File: src/rtl/nubus_pkg.sv
// Shared types and constants for the NuBus arbitration and tenure logic.
package nubus_pkg;

    localparam int ARB_CNT_W = 4;

    typedef enum logic [2:0] {
        IDLE    = 3'd0,
        FAIR    = 3'd1,
        ARB     = 3'd2,
        WAITBUS = 3'd3,
        OWN     = 3'd4,
        REL     = 3'd5
    } arb_state_t;

endpackage

File: src/rtl/nubus_tenure_mon.sv
// Tracks whether a bus transaction is in flight: set by /START, cleared by /ACK.
module nubus_tenure_mon (
    input  logic clk_i,
    input  logic rst_i,
    input  logic startn_i,
    input  logic ackn_i,
    output logic bus_busy_o
);

    logic bus_busy_q;
    logic bus_busy_d;

    // START and ACK together is an attention cycle, which leaves tenure untouched.
    always_comb begin
        bus_busy_d = bus_busy_q;
        if (!startn_i && ackn_i) begin
            bus_busy_d = 1'b1;
        end else if (startn_i && !ackn_i) begin
            bus_busy_d = 1'b0;
        end
    end

    always_ff @(posedge clk_i) begin
        if (rst_i) begin
            bus_busy_q <= 1'b0;
        end else begin
            bus_busy_q <= bus_busy_d;
        end
    end

    assign bus_busy_o = bus_busy_q;

endmodule

File: src/rtl/nubus_arb_ctrl.sv
// NuBus bus-acquisition sequencer: requests, arbitrates, hands ownership to the master.
// state   | meaning
// IDLE    | no request outstanding
// FAIR    | deferring while another card holds /RQST
// ARB     | driving /RQST, competing on ARB<3:0>, settle counter running
// WAITBUS | arbitration won, waiting for the current tenure to end
// OWN     | master owns the bus
// REL     | one-clock release before returning to IDLE
module nubus_arb_ctrl
    import nubus_pkg::*;
#(
    parameter int ARB_CYCLES = 2,
    parameter bit FAIR_EN    = 1'b1
) (
    input  logic nub_clkn,
    input  logic nub_reset,
    input  logic mst_req,
    input  logic mst_lock,
    input  logic mst_done,
    output logic mst_gnt,
    input  logic nub_rqstn,
    input  logic nub_startn,
    input  logic nub_ackn,
    output logic nub_rqst_oe,
    output logic arb_cyn,
    input  logic arb_grant,
    output logic arb_busy
);

    localparam logic [ARB_CNT_W-1:0] CNT_LOAD = ARB_CNT_W'(ARB_CYCLES);

    arb_state_t            state_q, state_d;
    logic [ARB_CNT_W-1:0]  cnt_q, cnt_d;
    logic                  bus_busy;

    nubus_tenure_mon u_mon (
        .clk_i      (nub_clkn),
        .rst_i      (nub_reset),
        .startn_i   (nub_startn),
        .ackn_i     (nub_ackn),
        .bus_busy_o (bus_busy)
    );

    always_comb begin
        state_d = state_q;
        cnt_d   = cnt_q;
        unique case (state_q)
            IDLE: begin
                if (mst_req) begin
                    if (FAIR_EN && !nub_rqstn) begin
                        state_d = FAIR;
                    end else begin
                        state_d = ARB;
                        cnt_d   = CNT_LOAD;
                    end
                end
            end
            FAIR: begin
                if (!mst_req) begin
                    state_d = IDLE;
                end else if (nub_rqstn) begin
                    state_d = ARB;
                    cnt_d   = CNT_LOAD;
                end
            end
            ARB: begin
                if (!mst_req) begin
                    state_d = IDLE;
                end else if (!nub_startn && !mst_gnt) begin
                    cnt_d = CNT_LOAD;
                end else if (cnt_q != '0) begin
                    // Grant is sampled on the clock the counter reaches zero; a loss parks here.
                    cnt_d = cnt_q - 1'b1;
                    if (cnt_q == ARB_CNT_W'(1) && arb_grant) begin
                        state_d = WAITBUS;
                    end
                end
            end
            WAITBUS: begin
                if (!mst_req) begin
                    state_d = IDLE;
                end else if (!arb_grant) begin
                    state_d = ARB;
                    cnt_d   = CNT_LOAD;
                end else if (!bus_busy && nub_startn) begin
                    state_d = OWN;
                end
            end
            OWN: begin
                if (mst_done && !mst_lock) begin
                    state_d = REL;
                end
            end
            REL: begin
                state_d = IDLE;
            end
            default: begin
                state_d = IDLE;
            end
        endcase
    end

    // Outputs are decoded from the next state so /RQST drops on the same edge mst_gnt rises.
    always_ff @(posedge nub_clkn) begin
        if (nub_reset) begin
            state_q     <= IDLE;
            cnt_q       <= '0;
            mst_gnt     <= 1'b0;
            nub_rqst_oe <= 1'b0;
            arb_cyn     <= 1'b1;
            arb_busy    <= 1'b0;
        end else begin
            state_q     <= state_d;
            cnt_q       <= cnt_d;
            mst_gnt     <= (state_d == OWN);
            nub_rqst_oe <= (state_d == ARB) || (state_d == WAITBUS);
            arb_cyn     <= !((state_d == ARB) || (state_d == WAITBUS));
            arb_busy    <= (state_d != IDLE);
        end
    end

endmodule

File: config.mk
export PLATFORM = ihp-sg13g2
export DESIGN_NAME = nubus_arb_ctrl
export DESIGN_NICKNAME = d
export VERILOG_FILES = /design/src/rtl/nubus_pkg.sv /design/src/rtl/nubus_tenure_mon.sv /design/src/rtl/nubus_arb_ctrl.sv
export SDC_FILE = /design/constraint.sdc
export NUM_CORES = 1
export LEC_CHECK = 0
export BUFFER_PORTS_ARGS = -buffer_cell sg13g2_buf_2
export CORE_AREA = 20 20 83 86
export DETAILED_ROUTE_END_ITERATION = 6
export DIE_AREA = 0 0 103 106
export PLACE_DENSITY = 0.58
export SLEW_MARGIN = 20
export SYNTH_ARGS = -nofsm -noshare
export SYNTH_HDL_FRONTEND = slang
export SYNTH_HIERARCHICAL = 1
export SYNTH_SLANG_ARGS = --single-unit
File: constraint.sdc
create_clock -name nub_clkn -period 0.8 [get_ports nub_clkn]
set_input_delay 0.16 -clock nub_clkn [delete_from_list [all_inputs] [get_ports nub_clkn]]
set_output_delay 0.16 -clock nub_clkn [all_outputs]
set_load 0.01 [all_outputs]
After elaboration in Yosys (flattened, before gate mapping)
Cells that the tools add are included.
{"block": "word_totals", "input_bits": 9, "ff_bits": 12}
{"block": "classes", "n_addsub": 1, "mux": 23, "n_reduce_logical": 20, "eq_ne": 14}
{"cell": "$mux W3", "n": 11}
{"cell": "$mux W4", "n": 7}
{"cell": "$pmux W3 S5", "n": 1}
{"cell": "$eq A3 B2 Y1 const B", "n": 4}
{"cell": "$pmux W4 S3", "n": 1}
{"cell": "$reduce_and A7 Y1", "n": 1}
{"cell": "$eq A3 B3 Y1 const B", "n": 2}
{"cell": "$logic_and A1 B1 Y1", "n": 6}
{"cell": "$logic_not A1 Y1", "n": 6}
{"cell": "$ne A2 B2 Y1 const B", "n": 3}
{"cell": "$reduce_bool A3 Y1", "n": 2}
{"cell": "$eq A4 B1 Y1 const B", "n": 1}
{"cell": "$ne A2 B1 Y1 const B", "n": 2}
{"cell": "$reduce_bool A4 Y1", "n": 1}
{"cell": "$sub A4 B1 Y4 const B", "n": 1}
{"cell": "$eq A3 B1 Y1 const B", "n": 1}
{"cell": "$logic_not A3 Y1", "n": 1}
{"cell": "$ne A3 B3 Y1 const B", "n": 1}
{"cell": "$mux W1", "n": 2}
{"cell": "$mux W2", "n": 1}
{"cell": "$reduce_bool A2 Y1", "n": 1}
{"cell": "$reduce_or A2 Y1", "n": 1}
{"cell": "$logic_or A1 B1 Y1", "n": 1}

Logic depth before layout (Yosys ltp)
Gate-level depths: netlist of the first run.
{"block": "logic_depth", "depth_word": 10, "ltp_mapped": 4, "ltp_nobuf": 4}

Modules after synthesis
The synthesis of the first run kept the hierarchy.
{"module": "nubus_arb_ctrl", "n_inst": 1, "seq_area_each_um2": 489.9, "cells_each": 63, "area_each_um2": 1025.1}
{"module": "nubus_tenure_mon", "n_inst": 1, "seq_area_each_um2": 49.0, "cells_each": 6, "area_each_um2": 92.5}

Worst setup path after synthesis of the first run
OpenSTA, ideal clock, no wires.
{"block": "synth_path", "path_type": "register -> register", "startpoint": "register, netlist name nub_rqst_oe", "endpoint": "register arb_busy", "synth_period_minus_slack_ps": 875, "arrival_ps": 744, "path_stages_with_launch": 5, "path_buffers": 0, "required_time_ps": 669, "setup_slack_ps": -75, "cell_sequence": "dfrbpq_1 > inv_4 > nor4_2 > a221oi_1 > o21ai_1"}
{"element": "end signal, assigned", "line": "nubus_arb_ctrl.sv:118", "source": "arb_busy <= (state_d != IDLE);"}
{"element": "end, declared", "line": "nubus_arb_ctrl.sv:27", "source": "output logic arb_busy"}

==> reports/metrics.yaml, run 1 <==
power.density_nw_per_um2: 692
ys_ff_latch: 11
synth_top_area_frac: 0.482
critPathLaunch: "nub_rqst_oe"
syn_area_per_cell_um2: 16.2
drc_errors: 0
whs_path_depth: 3
ant_nets: 0
fin_worst_skew_ns: 0.00362
min_from: "nub_ackn"
hold_violations: 0
period_minus_slack_ns: 0.915
clock_sinks: 11
status: "finished, violations left"
ys_top_cells_by_count: "dfrbpq_1 (11), a21oi_1 (6), nand2b_1 (6), nor2_1 (6), o21ai_1 (5)"
clockBufferDepth: 2
dr.first_iter.drc_count: 34
synth.largest_area_cell: "dfrbpq_1"
arrival_ns: 0.96
drive_gt1_frac: 0.294
topRoutingLayerUsed: "Metal4"
slowest_delay_ns: 0.23
drv_cap: 0
required_ns: 0.84
worstRegToRegCells: 5
synth_ff_type: "dfrbpq_1"
max_clock_freq_ghz: 1.09
gp_congestion: 0.498
grt_pass1_vias: 636
port_buffers: 12
htreeDepth: 1
cpMostUsedCell: "nand3_1"
antenna_cells: 0
critPathMaxFanout: 7
max-vdd-ir-drop_uv: 4050
timing.final.crit_share: 1.14
hold_class: "in2reg"
r2r_start: "nub_rqst_oe"
synth.area.top_cells: "dfrbpq_1 (48%), nor4_2 (5.8%), a21oi_1 (4.9%), nand2b_1 (4.9%), o21ai_1 (4.1%)"
wl_metal2_mm: 1.01
power.total_mw: 1.08
syn_inst: 69
wl_metal3_mm: 1.11
setup_viol: 7
rrSetupSlack_ns: -0.11
core_um2: 3770
wirelength_mm: 2.15
antenna_found_initial: 0
grt_util_all_layers: 0.0292
numCtsBuffers: 3
synth_area_um2: 1120
maxSlewHeadroom: 0.911
crit_chain: "nand3_1 > buf_1 > nand3_1 > a21o_1 > a21oi_1"
place_ws_ns: -0.135
die_h_um: 106
num_rows: 16
slowest_stage: "dfrbpq_2"
end_kind: "flip-flop"
fin_nets: 129
worst_slack_ns: -0.115
tap-cell-count: 0
yosysMostFrequentCell: "dfrbpq_1"
viasPerCell: 5.18
avgRoutedWirePerCell_um: 18.1
io_pins: 13
clk_pin_slew_ns: 0.07
tightest_slew_ns: 0.222
drtPass1Iterations: 3
root_buffer: "buf_2"
dieArea_um2: 10900
synth_warnings: 4
syn_to_final_growth_pct: 39.0
multiInputGateArea_um2: 561
drv_fanout: 0
finalSetupTns_ns: -0.581
start_util: 0.296
metal4_length_um: 31
n_fill_cell: 259
synth_cell_type_count: 22
worstSetupPathType: "reg2reg"
die_x_um: 103
instances_no_fill: 119
clk_latency_ns: 0.16
detailed_place_hpwl_mm: 1.75
critPathLaunchType: "flip-flop"
grt_pass1_wl_mm: 3.51
p_leak_nw: 143
final-seq-area_um2: 546
grt_max_degree: 8
cts_tree: "done"
vias: 617
overflow: 0
rsz0062_at_grt: "yes"
drv_slew: 0
ys_seq_area_frac: 0.482
violations: "negative setup slack"
dpl.cell_count: 111
[worst paths after layout]
| kind | end |
|---|---|
| max | cnt_q[1] |
| max reg2reg | cnt_q[1] |
| min reg2reg | u_mon/bus_busy_o |
| min | u_mon/bus_busy_o |
[report_power, final]
group	switching (mW)	internal [mW]	total, mW
logic	0.0624	0.0582	0.121
clock network	0.115	0.0788	0.194
registers	0.00720	0.754	0.761
total	0.185	0.891	1.08
[cells by family (layout without fill, tap and decap cells)]
logic type      after synthesis  after routing  synth area share
compound gates               16             16             0.149
buf+inv                       4             45            0.0292
flops                        11             11             0.482
other cells                   2             11            0.0130
simple gates                 36             36             0.326
[area by class of cell]
type,count,area share
flip-flops and latches,11,0.352
tie cells,11,0.0514
repair buffers,37,0.194
multi-input cells,52,0.361
clock inverters,1,0.00350
clock buffers,3,0.0175
inverters,4,0.0210
[repair_timing]
| action | 4_1_cts | 5_1_grt |
|---|---|---|
| endpoints found under the setup margin | 9 | 10 |
| pin swaps | 7 | 7 |
| gates cloned | 0 | 0 |
| setup buffers | 3 | 2 |
| resized for setup | 4 | 4 |
| hold buffers | 0 | 0 |
[placed cells by master (no fill, tap or decap), types with 2 or more instances in the layout]
cell,n
nand2_2,2
nor2b_2,2
dfrbpq_1,7
nor2_1,6
dfrbpq_2,4
nand2_1,2
nand3_1,3
tiehi,11
nand2b_1,5
inv_1,3
and3_1,2
buf_1,22
or2_1,2
a221oi_1,2
inv_4,2
nor4_2,3
o21ai_1,5
a21oi_1,5
a21o_1,3
buf_2,17
nor2b_1,2
[state kept, by name, indices dropped and copies added (netlist names)]
name              cells
cnt_q                 4
state_q               2
arb_busy              1
arb_cyn               1
mst_gnt               1
nub_rqst_oe           1
u_mon/bus_busy_o      1
[stage by stage]
stage | util | area (µm²) | hold slack [ns]
after detailed placement | 0.387 | 1460 | 0.311
after global routing | 0.412 | 1550 | 0.170
after global placement | 0.387 | 1460 | 0.308
after floorplan | - | 1190 | 0.213
final | 0.412 | 1550 | 0.169
after CTS | 0.405 | 1530 | 0.158
[metal layers]
metal | GRT usage | vias up
Metal1 | - | 336
Metal2 | 0.0690 | 277
Metal3 | 0.0504 | 4
Metal4 | 0 | 0
Metal5 | 0 | -
[worst max-delay path: cells and delay by family, from the launching register on]
family / cells / cell delay (ns)
and+or+nand+nor: 2 / 0.25
DFF: 1 / 0.23
AOI/OAI and AO/OA: 2 / 0.22
buffers and inverters: 1 / 0.09
No activity file was read; power rests on OpenSTA's default activity.
==> inputs of run 2 (changes only) <==
Settings changed: GPL_ROUTABILITY_DRIVEN set to 0, PLACE_DENSITY 0.58 to 0.57, SYNTH_HIERARCHICAL 1 to unset.
==> reports/metrics.yaml, run 2 <==
status: "finished, violations left"
violations: "negative setup slack"
synth_ff_type: "dfrbpq_1"
dpl_cell_area_um2: 1480  # +1.7%
synth_area_um2: 1090  # -2.1%
timing.final.crit_share: 1.14  # about the same
worstRegToRegCells: 4  # -1
htreeDepth: 1  # unchanged
metal4_length_um: 40  # +29%
stdcell_area_um2: 1580  # +1.5%
syn_to_final_growth_pct: 44.1
fin_worst_skew_ns: 0.00468  # +0.00106 ns
layout_commonest_cell: "buf_1"
viasPerCell: 4.97  # -4.2%
antenna_cells: 0  # unchanged
synth_warnings: 1  # -3
largest_reg_flops: 4  # unchanged
worst_slack_ns: -0.114  # +0.000790 ns
numCtsBuffers: 3  # unchanged
ys_ff_latch: 11  # unchanged
whs_path_depth: 3  # unchanged
synth.largest_area_cell: "dfrbpq_1"
drv_fanout: 0  # unchanged
dpl.cell_count: 118  # +6.3%
tap-cell-count: 0  # unchanged
io_pins: 13  # unchanged
clock_sinks: 11  # unchanged
min_from: "nub_ackn"
clk_latency_ns: 0.17  # about the same
wl_metal3_um: 959  # -13%
cts_tree: "done"
dr.first_iter.drc_count: 17  # -50%
rrSetupSlack_ns: -0.11  # about the same
tightest_slew_ns: 0.200  # -0.0227 ns
port_buffers: 12  # unchanged
maxSlewHeadroom: 0.920  # +0.00905
antenna_found_initial: 0  # unchanged
arrival_ns: 0.97  # about the same
vias: 626  # +1.5%
critPathLaunchType: "flip-flop"
rsz0062_at_grt: "yes"
topRoutingLayerUsed: "Metal4"
syn_area_per_cell_um2: 15.9  # -2.1%
required_ns: 0.85  # about the same
num_rows: 16  # unchanged
max-vdd-ir-drop_uv: 2920  # -28%
r2r_start: "nub_rqst_oe"
fin_nets: 136  # +5.4%
end_kind: "flip-flop"
die_h_um: 106  # unchanged
die_x_um: 103  # unchanged
n_fill_cell: 265  # +2.3%
ant_nets: 0  # unchanged
ys_seq_area_frac: 0.493  # +0.0104
start_util: 0.290  # -0.00625
wl_metal2_mm: 1.26  # +24%
hold_class: "in2reg"
dieArea_um2: 10900  # unchanged
max_flop_register: "cnt_q"
synth_cell_type_count: 24  # +9.1%
cts_hold_buf: 0  # unchanged
period_minus_slack_ns: 0.914  # -0.000790 ns
wirelength_mm: 2.26  # +4.8%
hold_violations: 0  # unchanged
drive_gt1_frac: 0.246  # -0.0481
yosysMostFrequentCell: "dfrbpq_1"
reg_top3: "cnt_q x4, state_q x2"
p_leak_nw: 138  # -3.3%
detailed_place_hpwl_mm: 1.80  # +2.4%
critPathMaxFanout: 6  # -1
drtPass1Iterations: 4  # +1
max_clock_freq_ghz: 1.09  # about the same
synth_top_area_frac: 0.493  # +0.0104
overflow: 0  # unchanged
ys_top_cells_by_count: "dfrbpq_1 (11), a21oi_1 (6), inv_1 (6)"
syn_inst: 69  # unchanged
setup_viol: 7  # unchanged
core_um2: 3770  # unchanged
grt_util_all_layers: 0.0301  # +0.000867
root_buffer: "buf_2"
clk_pin_slew_ns: 0.07  # about the same
rr_endpoint: "cnt_q[0]"
grt_pass1_vias: 627  # -1.4%
drv_cap: 0  # unchanged
grt_max_degree: 7  # -1
drc_errors: 0  # unchanged
synth.area.top_cells: "dfrbpq_1 (49%), a21oi_1 (5.0%), nor3_1 (4.1%), o21ai_1 (4.1%), or4_1 (4.0%)"
drv_slew: 0  # unchanged
holdPathEnd: "u_mon.bus_busy_o"
instances_no_fill: 126  # +5.9%
power.density_nw_per_um2: 682  # -1.6%
avgRoutedWirePerCell_um: 17.9  # -1.0%
grt_pass1_wl_mm: 3.48  # -0.83%
clockBufferDepth: 2  # unchanged
worstSetupPathType: "reg2reg"
layout_common_cells: "buf_1 (30), buf_2 (16), tiehi (11)"
==> run 2: worst max-delay path: stages, from the launching register on <==
cell      delay [ns]
dfrbpq_2        0.25
nor2_2          0.06
nand3b_1        0.21
or4_1           0.22
a21oi_2         0.06
==> run 2: cells by family after synthesis <==
logic type / Yosys count / share of synthesized area
simple gates: 33 / 0.300
compound gates: 17 / 0.164
flops: 11 / 0.493
buf+inv: 7 / 0.0365
other cells: 1 / 0.00663
==> run 2: where the power goes <==
part	total, mW	internal (mW)	switching (mW)
Clock	0.199	0.0789	0.120
Combinational	0.117	0.0561	0.0606
Sequential	0.759	0.751	0.00772
Total	1.07	0.886	0.188
==> run 2: what timing repair did <==
item	in CTS	in global routing
setup buffers	5	1
setup endpoints to repair	7	10
pin swaps	2	4
gates resized for setup	2	5
endpoints found under the hold margin	0	0
==> run 2: layout make-up <==
cell class / count / area, µm² / share of cell area
tie: 11 / 79.8 / 0.0506
sequential: 11 / 546 / 0.346
clock buffer: 3 / 27.2 / 0.0173
clock inverter: 1 / 5.44 / 0.00345
inverter: 7 / 39.9 / 0.0253
timing repair buffer: 43 / 336 / 0.213
multi-input combinational: 50 / 543 / 0.344
==> run 2: worst max-delay path by stage <==
stage                startpoint  endpoint
floorplan               mst_gnt  cnt_q[0]
global placement        mst_req  cnt_q[0]
detailed placement      mst_req  cnt_q[0]
CTS                 nub_rqst_oe  cnt_q[0]
global route        nub_rqst_oe  cnt_q[0]
finish              nub_rqst_oe  cnt_q[0]
==> run 2: per-layer routing <==
| metal | GRT usage | up-vias |
|---|---|---|
| Metal1 | - | 353 |
| Metal2 | 0.0782 | 265 |
| Metal3 | 0.0467 | 8 |
| Metal4 | 0 | 0 |
| Metal5 | 0 | - |
==> run 2: stage by stage <==
step	util	setup TNS, ns	hold WS (ns)	power [mW]	setup WS (ns)
CTS	0.413	-0.486	0.174	1.08	-0.0983
detailed placement	0.393	-0.580	0.290	0.881	-0.112
finish	0.418	-0.441	0.184	1.07	-0.114
global placement	0.393	-0.491	0.288	0.880	-0.106
global route	0.418	-0.867	0.176	1.12	-0.156
floorplan	-	-0.0459	0.210	0.823	-0.0321
==> inputs of run 3 (changes only) <==
Settings changed: ABC_AREA set to 1, PLACE_DENSITY 0.57 to 0.59.
==> reports/metrics.yaml, run 3 <==
synth.area.top_cells: "dfrbpq_1 (46%), nand2_1 (12%), nor2_1 (6.9%), a21oi_1 (5.5%), inv_1 (4.7%)"
wl_metal2_mm: 1.41  # +12%
grt_util_all_layers: 0.0314  # +0.00135
timing.final.crit_share: 1.13  # -0.0166
place_ws_ns: -0.0597  # +0.0522 ns
antenna_found_initial: 0  # unchanged
dpl_cell_area_um2: 1450  # -2.3%
drtPass1Iterations: 4  # unchanged
tap-cell-count: 0  # unchanged
grt_pass1_vias: 672  # +7.2%
grt_pass1_wl_mm: 3.80  # +9.3%
required_ns: 0.84  # about the same
yosysMostFrequentCell: "nand2_1"
avgRoutedWirePerCell_um: 17.6  # -1.9%
max-vdd-ir-drop_uv: 4120  # +41%
ant_nets: 0  # unchanged
drive_gt1_frac: 0.370  # +0.124
period_minus_slack_ns: 0.901  # -0.0133 ns
largest_reg_flops: 4  # unchanged
viasPerCell: 4.80  # -3.4%
clk_pin_slew_ns: 0.07  # about the same
violations: "negative setup slack"
die_h_um: 106  # unchanged
r2r_start: "cnt_q[2]"
fin_nets: 145  # +6.6%
ys_ff_latch: 11  # unchanged
syn_inst: 86  # +25%
core_um2: 3770  # unchanged
antenna_cells: 0  # unchanged
max_clock_freq_ghz: 1.11  # +1.5%
worstSetupPathType: "reg2reg"
overflow: 0  # unchanged
cts_tree: "done"
htreeDepth: 1  # unchanged
io_pins: 13  # unchanged
fin_worst_skew_ns: 0.00148  # -0.00320 ns
port_buffers: 12  # unchanged
max_flop_register: "cnt_q"
critPathMaxFanout: 4  # -2
num_rows: 16  # unchanged
grt_max_degree: 7  # unchanged
critPathLaunch: "cnt_q[2]"
synth_warnings: 1  # unchanged
power.density_nw_per_um2: 685  # +0.52%
n_fill_cell: 243  # -8.3%
synth_area_um2: 1160  # +6.5%
status: "finished, violations left"
synth.largest_area_cell: "dfrbpq_1"
numCtsBuffers: 3  # unchanged
wl_metal3_um: 870  # -9.3%
critPathLaunchType: "flip-flop"
wirelength_mm: 2.37  # +5.1%
drv_cap: 0  # unchanged
cpMostUsedCell: "buf_1"
drv_slew: 0  # unchanged
maxSlewHeadroom: 0.952  # +0.0319
dieArea_um2: 10900  # unchanged
die_x_um: 103  # unchanged
finalSetupTns_ns: -0.477  # -0.0358 ns
drc_errors: 0  # unchanged
synth_cell_type_count: 19  # -21%
clock_sinks: 11  # unchanged
syn_to_final_growth_pct: 38.9
worst_hold_slack_ns: 0.157  # -0.0271 ns
setup_viol: 9  # +2
p_leak_nw: 142  # +2.7%
rsz0062_at_grt: "yes"
slowest_delay_ns: 0.21  # -0.04 ns
slowest_stage: "dfrbpq_2"
reg_top3: "cnt_q x4, state_q x2"
hold_violations: 0  # unchanged
layout_common_cells: "buf_1 (20), buf_2 (17), nand2_1 (13)"
crit_chain: "inv_1 > nand3b_1 > buf_1 > buf_1 > a21oi_1 > nor2_1 > nor3_2"
synth_top_area_frac: 0.463  # -0.0299
vias: 648  # +3.5%
metal4_length_um: 98  # +150%
min_from: "nub_ackn"
dr.first_iter.drc_count: 39  # +22
drv_fanout: 0  # unchanged
hold_class: "in2reg"
arrival_ns: 0.94  # -0.03 ns
root_buffer: "buf_2"
ys_seq_area_frac: 0.463  # -0.0299
syn_area_per_cell_um2: 13.5  # -15%
synth_ff_type: "dfrbpq_1"
end_kind: "flip-flop"
layout_commonest_cell: "buf_1"
cts_hold_buf: 0  # unchanged
clk_latency_ns: 0.16  # about the same
worst_slack_ns: -0.101  # +0.0133 ns
stdcell_area_um2: 1620  # +2.6%
tightest_slew_ns: 0.120  # -0.0801 ns
detailed_place_hpwl_mm: 1.72  # -4.1%
ys_top_cells_by_count: "nand2_1 (20), dfrbpq_1 (11), nor2_1 (11)"
clockBufferDepth: 2  # unchanged
start_util: 0.309  # +0.0188
run 3: changes by cell type in the layout (fill, tap and decap cells not counted), moves of 3 or more:
cell,previous run,this run
buf_1,30,20
inv_1,7,10
inv_2,1,4
nand2_1,5,13
nand2_2,0,11
nor2_1,2,9
o21ai_1,5,2
or2_1,3,0
or4_1,3,0
run 3: final cells by class:
type,instances,area (µm²),area share
multi-input cells,59,562,0.348
clock buffers,3,27.2,0.0168
flip-flops and latches,11,548,0.339
repair buffers,35,296,0.183
tie cells,11,79.8,0.0493
inverters,15,99.8,0.0617
clock inverters,1,5.44,0.00336
run 3: final timing paths:
| kind | cells after the start | endpoint | slack [ns] |
|---|---|---|---|
| worst max register to register | 7 | cnt_q[2] | -0.10 |
| worst min register to register | 2 | u_mon.bus_busy_o | 0.33 |
| worst min-delay path | 3 | u_mon.bus_busy_o | 0.16 |
| worst max-delay path | 7 | cnt_q[2] | -0.10 |
run 3: critical path: cells and delay by family (launching register included):
family / cells / cell delay (ns)
compound gates: 1 / 0.09
buf+inv: 3 / 0.21
flops: 1 / 0.21
simple gates: 3 / 0.27
run 3: metrics by stage:
stage | std cells | util | power [mW]
after floorplan | 96 | - | 0.846
after global placement | 122 | 0.384 | 0.894
after detailed placement | 122 | 0.384 | 0.896
after CTS | 132 | 0.410 | 1.10
after global routing | 135 | 0.429 | 1.15
final | 135 | 0.429 | 1.11
run 3: kinds of logic after synthesis:
kind of cell,synth area share
AO/OA/AOI/OAI,0.0701
buffers and inverters,0.0810
flip-flops,0.463
other,0.00623
AND/OR/NAND/NOR,0.380
run 3: report_power, final:
part | internal (mW) | switching (mW) | total, mW
clock | 0.0790 | 0.120 | 0.200
sequential | 0.761 | 0.0101 | 0.771
combinational | 0.0633 | 0.0752 | 0.139
total | 0.903 | 0.206 | 1.11
run 3: repair_timing:
item                                    in CTS  in global routing
resized for setup                            7                 13
pin swaps                                    8                  7
endpoints found under the setup margin       7                  9
setup buffers                                6                  4
run 3: layer usage:
layer   up-vias  share of wire  global-route usage
Metal1      363              -                   -
Metal3       18           0.37              0.0405
Metal5        -              0                   0
Metal2      267           0.59              0.0933
Metal4        0          0.041                   0
